<file path="src/rtl/qsn_merge_pipe_len3.sv">
// qsn_merge_pipe_len3: lane merge of the QSN left/right networks
// followed by a 2-entry valid/ready output buffer.
module qsn_merge_pipe_len3 #(
    parameter int PC    = 3,
    parameter int MSG_W = 4
) (
    input  logic                sys_clk,
    input  logic                rst,
    input  logic                in_valid,
    output logic                in_ready,
    input  logic [PC*MSG_W-1:0] left_in,
    input  logic [PC*MSG_W-1:0] right_in,
    input  logic [1:0]          shift,
    input  logic                in_last,
    output logic                out_valid,
    input  logic                out_ready,
    output logic [PC*MSG_W-1:0] out_data,
    output logic                out_last,
    output logic                out_err,
    output logic                shift_err
);

    logic [PC*MSG_W-1:0] ent_data [2];
    logic [1:0]          ent_last;
    logic [1:0]          ent_err;
    logic                wr_ptr;
    logic                rd_ptr;
    logic [1:0]          count;

    logic [PC*MSG_W-1:0] merged;
    logic                shift_bad;
    logic                push;
    logic                pop;

    assign in_ready  = (count != 2'd2);
    assign out_valid = (count != 2'd0);
    assign push      = in_valid && in_ready;
    assign pop       = out_valid && out_ready;
    assign shift_bad = (int'(shift) >= PC);

    assign out_data = ent_data[rd_ptr];
    assign out_last = ent_last[rd_ptr];
    assign out_err  = ent_err[rd_ptr];

    // Lane select: low lanes come from the left network, the top
    // `shift` lanes from the right one; illegal shifts fall back to left.
    always_comb begin
        merged = left_in;
        for (int i = 0; i < PC; i++) begin
            if (!shift_bad && (i >= PC - int'(shift))) begin
                merged[i*MSG_W +: MSG_W] = right_in[i*MSG_W +: MSG_W];
            end
        end
    end

    // FIFO storage, pointers, occupancy and the sticky error flag.
    always_ff @(posedge sys_clk) begin
        if (rst) begin
            ent_data[0] <= '0;
            ent_data[1] <= '0;
            ent_last    <= '0;
            ent_err     <= '0;
            wr_ptr      <= 1'b0;
            rd_ptr      <= 1'b0;
            count       <= 2'd0;
            shift_err   <= 1'b0;
        end else begin
            if (push) begin
                ent_data[wr_ptr] <= merged;
                ent_last[wr_ptr] <= in_last;
                ent_err[wr_ptr]  <= shift_bad;
                wr_ptr           <= ~wr_ptr;
                if (shift_bad) begin
                    shift_err <= 1'b1;
                end
            end
            if (pop) begin
                rd_ptr <= ~rd_ptr;
            end
            if (push && !pop) begin
                count <= count + 2'd1;
            end else if (pop && !push) begin
                count <= count - 2'd1;
            end
        end
    end

endmodule

</file>
<file path="config.mk">
export PLATFORM = asap7
export DESIGN_NAME = qsn_merge_pipe_len3
export DESIGN_NICKNAME = d
export VERILOG_FILES = /design/src/rtl/qsn_merge_pipe_len3.sv
export SDC_FILE = /design/constraint.sdc
export NUM_CORES = 1
export LEC_CHECK = 0
export ABC_AREA = 1
export BUFFER_PORTS_ARGS = -buffer_cell BUFx2_ASAP7_75t_R
export CORE_MARGIN = 1
export CORE_UTILIZATION = 45
export CORNER = TC
export DETAILED_ROUTE_END_ITERATION = 8
export PLACE_DENSITY = 0.82
export SYNTH_ARGS = -nofsm -noshare
export SYNTH_HDL_FRONTEND = slang
export SYNTH_SLANG_ARGS = --single-unit
</file>
<file path="constraint.sdc">
# times in ps, capacitances in fF
create_clock -name sys_clk -period 280 [get_ports sys_clk]
set_input_delay 14 -clock sys_clk [delete_from_list [all_inputs] [get_ports sys_clk]]
set_output_delay 14 -clock sys_clk [all_outputs]
set_load 1 [all_outputs]
</file>
**Word-level counts from Yosys, hierarchy flattened**

Memories as Yosys holds them, arrays and structs flattened. A register that Yosys moved wholly into a read port is not among the register bits.
Index checks and enable logic that the tools add are counted.
W data, S select, Z words.

- Output and inout bits: 17
- Memories: 1
- RAM bits: 24
- Bits of input ports: 31
- Flip-flop bits (word level): 9
- Logic and storage cells: 58

Memories:

| name | depth | width | read ports | clocked after Yosys merged registers in | write ports | line | source |
|---|---|---|---|---|---|---|---|
| ent_data | 2 | 12 | 1 | 1 | 2 | 23 | `logic [PC*MSG_W-1:0] ent_data [2];` |

- Mux-type cells: 23
- Bitwise logic cells: 2
- Order comparisons: 7
- Add/sub/neg operators: 3
- Eq/ne operators: 1
- Reductions and logical operators: 15

Operator list:

| operator | number |
|---|---|
| $mux W1 | 14 |
| $mux W12 | 1 |
| $mux W4 | 3 |
| $reduce_or A12 Y1 | 1 |
| $logic_and A1 B1 Y1 | 8 |
| $bwmux W2 | 2 |
| $lt A1 B2 Y1 const B | 2 |
| $mux W2 | 2 |
| $reduce_bool A2 Y1 | 2 |
| $ge A1 B3 Y1 const A | 1 |
| $ge A2 B3 Y1 const A | 1 |
| $ge A3 B3 Y1 const A | 1 |
| $logic_not A1 Y1 | 3 |
| $sub A2 B2 Y3 const A | 1 |
| $add A2 B1 Y2 const B | 1 |
| $ge A2 B2 Y1 const B | 1 |
| $ne A2 B2 Y1 const B | 1 |
| $not A1 Y1 | 2 |
| $reduce_and A2 Y1 | 1 |
| $sub A2 B1 Y2 const B | 1 |
| $demux W1 S1 | 1 |
| $ge A1 B1 Y1 const B | 1 |

**Depth between registers and ports, before layout**

Gate-level depths: netlist of the first run.

- Word-level depth: 7
- Mapped depth: 8
- Depth with buffers taken out: 5

**Worst setup path before layout of the first run**

OpenSTA, ideal clock, no wires.

- Kind: register to register
- From: register count[0]
- To: register wr_ptr
- Slack: 66.3 ps
- Stages on the path, launching flop included: 8
- Period minus slack after synthesis: 213.7 ps
- Required time: 261.6 ps
- Setup time: 18.4 ps
- Buffers on the path: 3
- Arrival: 195.3 ps
- Cell sequence: DFFHQNx1 -> BUFx6f -> INVx4 -> OAI21x1 -> OA21x2 -> BUFx6f -> BUFx12f -> OA21x2

- Cells in the longest elaborated chain, start to end: 2

Ends and longest elaborated chain:

| item | line | source |
|---|---|---|
| start, declared | 28 | `logic [1:0] count;` |
| start signal, assigned | 81 | `count <= count + 2'd1;` |
| start signal, assigned | 83 | `count <= count - 2'd1;` |
| $ne A2 B2 Y1 | 35 | `assign in_ready = (count != 2'd2);` |
| $logic_and A1 B1 Y1 | 37 | `assign push = in_valid && in_ready;` |
| end signal, assigned | 72 | `wr_ptr <= ~wr_ptr;` |
| end, declared | 26 | `logic wr_ptr;` |

No other way between the ends.
A chain may end at the register's enable or synchronous reset.

==> results of run 1 <==
## layout by cell type (no fill, tap or decap)
master	synthesis	routed
BUFx2_ASAP7_75t_R	5	79
NAND2x1_ASAP7_75t_R	37	37
BUFx6f_ASAP7_75t_R	7	2
BUFx3_ASAP7_75t_R	0	2
AO21x1_ASAP7_75t_R	18	18
AOI21x1_ASAP7_75t_R	4	4
INVx4_ASAP7_75t_R	1	1
BUFx10_ASAP7_75t_R	0	1
XOR2x2_ASAP7_75t_R	3	3
OR3x1_ASAP7_75t_R	2	2
AND2x2_ASAP7_75t_R	1	1
DFFHQNx1_ASAP7_75t_R	34	34
OA21x2_ASAP7_75t_R	11	11
NOR2x1_ASAP7_75t_R	18	18
INVx1_ASAP7_75t_R	44	44
OAI21x1_ASAP7_75t_R	35	35
BUFx4f_ASAP7_75t_R	0	1
## sequential cells by signal, indices dropped and copies added, names as in the netlist, named ones only
name	flops
rd_ptr	1
ent_err	2
ent_last	2
count	2
ent_data	24
shift_err	1
wr_ptr	1
## critical path, stage by stage (launching register included)
cell and delay (ps):
DFFHQNx1_ASAP7_75t_R 84, BUFx6f_ASAP7_75t_R 40, NOR2x1_ASAP7_75t_R 13, AO21x1_ASAP7_75t_R 24, BUFx2_ASAP7_75t_R 20
## stage by stage
step | util | instances
finish | 0.5717 | 349
global route | 0.5717 | 349
CTS | 0.5717 | 349
detailed placement | 0.5205 | 311
global placement | 0.5205 | 311
floorplan | - | 222
## layout make-up
class | count | area, µm²
Fill cell | 309 | 24.65
Timing Repair Buffer | 77 | 5.788
Clock buffer | 8 | 0.7582
Sequential cell | 34 | 9.914
Inverter | 45 | 2.012
Multi-Input combinational cell | 129 | 12.80
Tap cell | 56 | 1.633
## power by group
part / switching (mW) / internal, mW
Combinational: 0.0904 / 0.0767
Clock: 0.0475 / 0.0430
Sequential: 0.0180 / 0.178
Total: 0.156 / 0.298
## worst max-delay path by stage
stage / from / end / slack, ps / cells after the start
after CTS: register / out_data[10] / 31 / 4
after detailed placement: count[1] / ent_data[0][10] / 54 / 4
after global placement: count[1] / ent_data[0][8] / 55 / 4
after global routing: register / out_data[8] / 22 / 4
final: register / out_data[10] / 34 / 4
after floorplan: count[0] / wr_ptr / 66 / 7
## routing by layer
layer / up-vias / share of wire / routed length [µm] / GRT usage
M1: 816 / - / - / -
M2: 948 / 0.39 / 172 / 0.1311
M3: 84 / 0.47 / 206 / 0.1165
M4: 26 / 0.073 / 32 / 0.02362
M5: 0 / 0.064 / 28 / 0.03166
M6: 0 / 0 / 0 / 0
M7: - / 0 / 0 / 0
## logic make-up after synthesis
family,share of synthesized area
AO/OA/AOI/OAI,0.2720
buffers and inverters,0.1472
AND/OR/NAND/NOR,0.1905
flip-flops,0.3722
XOR/XNOR,0.01806
==> results.rst, run 1 <==
.. list-table::
   :header-rows: 1

   * - Metric
     - Value
   * - Result of the run
     - finished, final reports clean
   * - DRC Markers
     - 0
   * - Buffers from clock root to sink, at most
     - 2
   * - Fin Clk Skew
     - 2.325 ps
   * - Worst Slack Setup Final
     - 33.73 ps
   * - Post-Synthesis Mean Instance Area
     - 0.1200 µm²
   * - Worst relative slew slack
     - 0.7333
   * - Root Driver
     - BUFx2_ASAP7_75t_R
   * - Part of the cycle the worst path needs
     - 0.8795
   * - HPWL after detailed placement
     - 319.4 µm
   * - RSZ-0062 raised after global routing
     - false
   * - Final critical delay including setup and external delays
     - 246.3 ps
   * - Max Freq
     - 4061 MHz
   * - Setup CP Type
     - reg -> out
   * - Cell types with the highest counts after synthesis
     - INVx1_ASAP7_75t_R, NAND2x1_ASAP7_75t_R, OAI21x1_ASAP7_75t_R
   * - Die outline area
     - 93.95 µm²
   * - Total clock sinks
     - 34
   * - Nature of the critical path endpoint
     - output port
   * - Ys flop type
     - DFFHQNx1_ASAP7_75t_R
   * - Core outline area
     - 57.56 µm²
   * - Ant. Diodes
     - 0
   * - WP data arrival
     - 232 ps
   * - Horiz. Die Dim
     - 9.693 µm
   * - Detailed Route WL
     - 439 µm
   * - Insertion delay of the later-clocked pin in the worst-skew pair
     - 50 ps
   * - Number of distinct library cell variants in the gate-level netlist after synthesis
     - 15
   * - Flop and latch count out of synthesis
     - 34
   * - CTS H-Tree Depth
     - 2
   * - CTS tree
     - done
   * - R2R Setup Slk
     - 55 ps
   * - Class of the most critical hold timing path
     - in -> reg
   * - Drt pass-1 iters
     - 2
   * - TNS Setup
     - 0 ps
   * - Type of element launching the critical path
     - register
   * - Mapped Nets
     - 253
   * - R2r startpoint
     - count[1]
   * - PD cells
     - 13800 mW/mm²
   * - Hold Crit Start
     - in_valid
   * - Worst-case vdd ir drop
     - 0.003299 V
   * - Number of maximum-capacitance constraint violations
     - 0
   * - Post-route cell area
     - 32.91 µm²
   * - Number of cells on the worst hold path
     - 4
   * - Routed len/inst
     - 1.258 µm
   * - Most repeated cell in the gate-level netlist after synthesis
     - INVx1_ASAP7_75t_R
   * - Final Hold Viols
     - 0
   * - Total global-route track usage
     - 0.06172
   * - Static power due to leakage
     - 28.48 nW
   * - Number of nets in the final layout
     - 323
   * - Worst setup slack after placement
     - 53.64 ps
   * - CP Data Required Time
     - 266 ps
   * - Largest fanout on the critical path
     - 18
   * - Cell types occupying the most area after synthesis
     - DFFHQNx1_ASAP7_75t_R, OAI21x1_ASAP7_75t_R, NAND2x1_ASAP7_75t_R
   * - Average vias per placed instance
     - 5.370
   * - Number of design-rule violations left by the first detailed-router iteration
     - 7
   * - Synth async-reset ratio
     - 0
   * - Clock edge transition at the registers on the reported setup and hold paths
     - 33 ps
   * - Post-synthesis to final-layout area growth
     - 23.53%
   * - Fraction of synthesized cell area taken by the top area cell type
     - 0.3722
   * - Endpoint of the lowest-slack register-to-register path
     - ent_data[0][7]
   * - Number of nets with antenna violations after detailed routing
     - 0
   * - Wire length of the first global-routing pass
     - 767 µm
   * - Layout cell share with drive strength beyond 1
     - 0.3447
   * - Last weighted congestion value of the routability-driven placer
     - 0.5054
   * - Total via count in the routed design
     - 1874
   * - Hold Crit Endpoint
     - shift_err
   * - Input/output buffers
     - 43
   * - Part of the Yosys area used for sequential elements
     - 0.3722
   * - Clock buffers created by TritonCTS
     - 5
   * - Final Hold Slack
     - 2.372 ps
   * - Total overflow reported by the global router
     - 0
   * - Post-cts resize count
     - 0
   * - I/O pin cnt
     - 48
   * - R2r worst-path depth
     - 4
   * - Max Slew Vio Count
     - 0
   * - Pin count of the biggest net entering global routing
     - 19
   * - Count of hold buffers inserted by post-cts repair
     - 30
   * - Height of the die
     - 9.693 µm
   * - Cell type with the highest aggregate area in the netlist
     - DFFHQNx1_ASAP7_75t_R
   * - Count of standard-cell rows
     - 28
   * - Mapped Cells
     - 222
   * - Count of yosys warnings during synthesis
     - 1
   * - Measured slew at the worst slew-check pin
     - 85.33 ps
   * - Post-CTS setup buffers
     - 0
   * - Final-report setup violation count
     - 0
   * - Combined area of all synthesized cells
     - 26.64 µm²
   * - Number of global-route vias before repair
     - 1810
   * - Starting density of the core
     - 0.4628
   * - Overall power of the completed layout
     - 454.0 µW
   * - Placed cell area
     - 29.96 µm²
(Power assumes the default switching activity.)
==> run 2, diff against run 1 <==
BUFFER_PORTS_ARGS = -buffer_cell BUFx4_ASAP7_75t_R   (was -buffer_cell BUFx2_ASAP7_75t_R)
CORE_UTILIZATION = 30   (was 45)
PLACE_DENSITY = 0.55   (was 0.82)
==> results.rst, run 2 (synthesis gave the netlist of run 1 again) <==
.. list-table::
   :header-rows: 1

   * - Metric
     - Value
   * - Filler cell count
     - 457 (+48%)
   * - TNS Setup
     - 0 ps (unchanged)
   * - RSZ-0062 raised after global routing
     - false
   * - Max Slew Vio Count
     - 0 (unchanged)
   * - Routed len/inst
     - 1.326 µm (+5.5%)
   * - Average vias per placed instance
     - 5.124 (-4.6%)
   * - Height of the die
     - 11.42 µm (+18%)
   * - Root Driver
     - BUFx2_ASAP7_75t_R
   * - Most common cell after layout, fill and taps aside
     - INVx1_ASAP7_75t_R
   * - Busiest grt layer
     - M2
   * - Post-CTS setup buffers
     - 0 (unchanged)
   * - Detailed Route WL
     - 451 µm (+2.7%)
   * - Clock group share of total power
     - 0.161 (-0.038)
   * - Total via count in the routed design
     - 1742 (-7.0%)
   * - Total global-route track usage
     - 0.04493 (-0.01679)
   * - Hold Crit Endpoint
     - ent_err[1]
   * - Leading cell types in the layout, fill and taps excluded
     - INVx1_ASAP7_75t_R, BUFx4_ASAP7_75t_R, NAND2x1_ASAP7_75t_R
   * - Internal
     - 286.7 µW (-3.8%)
   * - R2r worst-path depth
     - 4 (unchanged)
   * - Register bank with the most flops
     - ent_data
   * - R2r startpoint
     - count[1]
   * - PD cells
     - 13410 mW/mm² (-2.8%)
   * - Number of cells on the worst hold path
     - 3 (-1)
   * - Horiz. Die Dim
     - 11.42 µm (+18%)
   * - CTS H-Tree Depth
     - 2 (unchanged)
   * - Flip-flop count of the largest register, all copies and words added
     - 24 (unchanged)
   * - Class of the most critical hold timing path
     - in -> reg
   * - Worst-path cell with the longest stage delay
     - DFFHQNx1_ASAP7_75t_R
   * - M3 Track Usage GR
     - 0.07332 (-0.04314)
   * - WP data arrival
     - 227 ps (-5 ps)
   * - Cell-by-cell trace of the critical path
     - BUFx3 -> NOR2x1 -> AO21x1 -> BUFx4
   * - Max Freq
     - 4152 MHz (+2.3%)
   * - Last weighted congestion value of the routability-driven placer
     - 0.4938 (-2.3%)
   * - Switch share
     - 0.3468 (+0.003373)
   * - Hold Crit Start
     - shift[0]
   * - Input/output buffers
     - 43 (unchanged)
   * - Wire length of the first global-routing pass
     - 754 µm (-1.7%)
   * - CTS tree
     - done
   * - Share of power burned in registers
     - 0.440 (+0.008)
   * - Count of standard-cell rows
     - 34 (+21%)
   * - Number of design-rule violations left by the first detailed-router iteration
     - 28 (+21)
   * - Insertion delay of the later-clocked pin in the worst-skew pair
     - 50 ps (about the same)
   * - M4 capacity usage during global routing
     - 0.02344 (-0.0001742)
   * - Combinational share of power
     - 0.398 (+0.030)
   * - Endpoint of the lowest-slack register-to-register path
     - ent_data[0][11]
   * - Starting density of the core
     - 0.3088 (-0.1539)
   * - HPWL after detailed placement
     - 325.9 µm (+2.0%)
   * - Core outline area
     - 86.26 µm² (+50%)
   * - Clock buffers created by TritonCTS
     - 5 (unchanged)
   * - GRT M2 Usage
     - 0.1036 (-0.02756)
   * - Die outline area
     - 130.5 µm² (+39%)
   * - Number of nets with antenna violations after detailed routing
     - 0 (unchanged)
   * - Number of global-route vias before repair
     - 1696 (-6.3%)
   * - Measured slew at the worst slew-check pin
     - 88.28 ps (+2.948 ps)
   * - Final Hold Viols
     - 0 (unchanged)
   * - Worst-case vdd ir drop
     - 0.003380 V (+2.4%)
   * - Part of the cycle the worst path needs
     - 0.8602 (-0.01936)
   * - Number of maximum-capacitance constraint violations
     - 0 (unchanged)
   * - Number of standard cells in the final layout excluding fillers
     - 340 (-2.6%)
   * - Largest fanout on the critical path
     - 24 (+6)
   * - Layout cell share with drive strength beyond 1
     - 0.2941 (-0.05059)
   * - Final-report setup violation count
     - 0 (unchanged)
   * - Clock edge transition at the registers on the reported setup and hold paths
     - 30 ps (-3 ps)
   * - R2R Setup Slk
     - 53 ps (-2 ps)
   * - Result of the run
     - finished, final reports clean
   * - Ant. Diodes
     - 0 (unchanged)
   * - Drt pass-1 iters
     - 2 (unchanged)
   * - Worst relative slew slack
     - 0.7241 (-0.009213)
   * - Final critical delay including setup and external delays
     - 240.9 ps (-5.420 ps)
   * - Stage delay of the slowest cell on the critical path
     - 54 ps (-30 ps)
   * - Nature of the critical path endpoint
     - output port
   * - I/O pin cnt
     - 48 (unchanged)
   * - CP Data Required Time
     - 266 ps (about the same)
   * - DRC Markers
     - 0 (unchanged)
   * - Pin count of the biggest net entering global routing
     - 25 (+6)
   * - Static power due to leakage
     - 29.28 nW (+2.8%)
   * - Post-synthesis to final-layout area growth
     - 22.93%
   * - Type of element launching the critical path
     - register
   * - Buffers from clock root to sink, at most
     - 2 (unchanged)
   * - Switching power total
     - 152.2 µW (-2.4%)
   * - Total clock sinks
     - 34 (unchanged)
   * - Total overflow reported by the global router
     - 0 (unchanged)
   * - Fin Clk Skew
     - 2.996 ps (+0.6704 ps)
   * - Setup CP Type
     - reg -> out
   * - Overall power of the completed layout
     - 439.0 µW (-3.3%)
   * - # placed instances
     - 323 (+3.9%)
   * - Number of nets in the final layout
     - 303 (-6.2%)
==> run 2: cell types whose count changed in the layout (fill, tap and decap cells not counted), sizes merged <==
cell  change
BUF      -21
==> run 2: how the worst max path moves through the flow <==
stage                        start        endpoint  slack [ps]  cells past startpoint
after floorplan           count[0]          wr_ptr          66                      7
after global placement    count[1]  ent_data[0][2]          53                      4
after detailed placement  count[1]  ent_data[0][1]          53                      4
after CTS                 register     out_data[4]          37                      4
after global routing      register     out_data[3]          29                      4
final                     register     out_data[1]          39                      4
==> run 2: stage by stage <==
| step | util | hold WS [ps] | setup WS, ps | area, µm² |
|---|---|---|---|---|
| 2_1_floorplan | - | 23.37 | 66.28 | 26.64 |
| 3_3_place_gp | 0.3653 | 50.57 | 52.66 | 31.51 |
| 3_5_place_dp | 0.3653 | 50.38 | 53.21 | 31.51 |
| 4_1_cts | 0.3796 | 2.560 | 37.12 | 32.75 |
| 5_1_grt | 0.3796 | 0.6729 | 28.52 | 32.75 |
| 6_report | 0.3796 | 4.190 | 39.15 | 32.75 |
==> run 2: power by group through the flow <==
| stage | Combinational [mW] | Clock (mW) | Sequential (mW) |
|---|---|---|---|
| 2_1_floorplan | 0.149 | 0 | 0.195 |
| 3_3_place_gp | 0.174 | 0 | 0.200 |
| 3_5_place_dp | 0.175 | 0 | 0.200 |
| 4_1_cts | 0.178 | 0.0728 | 0.194 |
| 5_1_grt | 0.185 | 0.0774 | 0.195 |
| 6_report | 0.175 | 0.0709 | 0.193 |
==> run 2: timing repair <==
action / 4_1_cts / 5_1_grt
resized for setup: 0 / 0
hold endpoints to repair: 20 / 0
hold buffers: 10 / 0
setup endpoints to repair: 0 / 0
==> run 2: cell type report <==
class                      instances  area (µm²)  share of cell area
clock buffer                       7      0.5103             0.01558
multi-input combinational        129       12.80              0.3909
tap                               68       1.983             0.06055
sequential                        34       9.914              0.3028
timing repair buffer              57       5.526              0.1687
inverter                          45       2.012             0.06144
==> run 2: routing by layer <==
| metal | wire length [µm] | vias to the layer above |
|---|---|---|
| M7 | 0 | - |
| M6 | 0 | 0 |
| M5 | 30 | 0 |
| M4 | 31 | 30 |
| M3 | 189 | 62 |
| M2 | 200 | 875 |
| M1 | - | 775 |
==> run 2: critical path, delay by kind of cell (launching register included) <==
family | cells | cell delay [ps]
flops | 1 | 54
simple gates | 1 | 20
buf+inv | 2 | 72
compound gates | 1 | 24
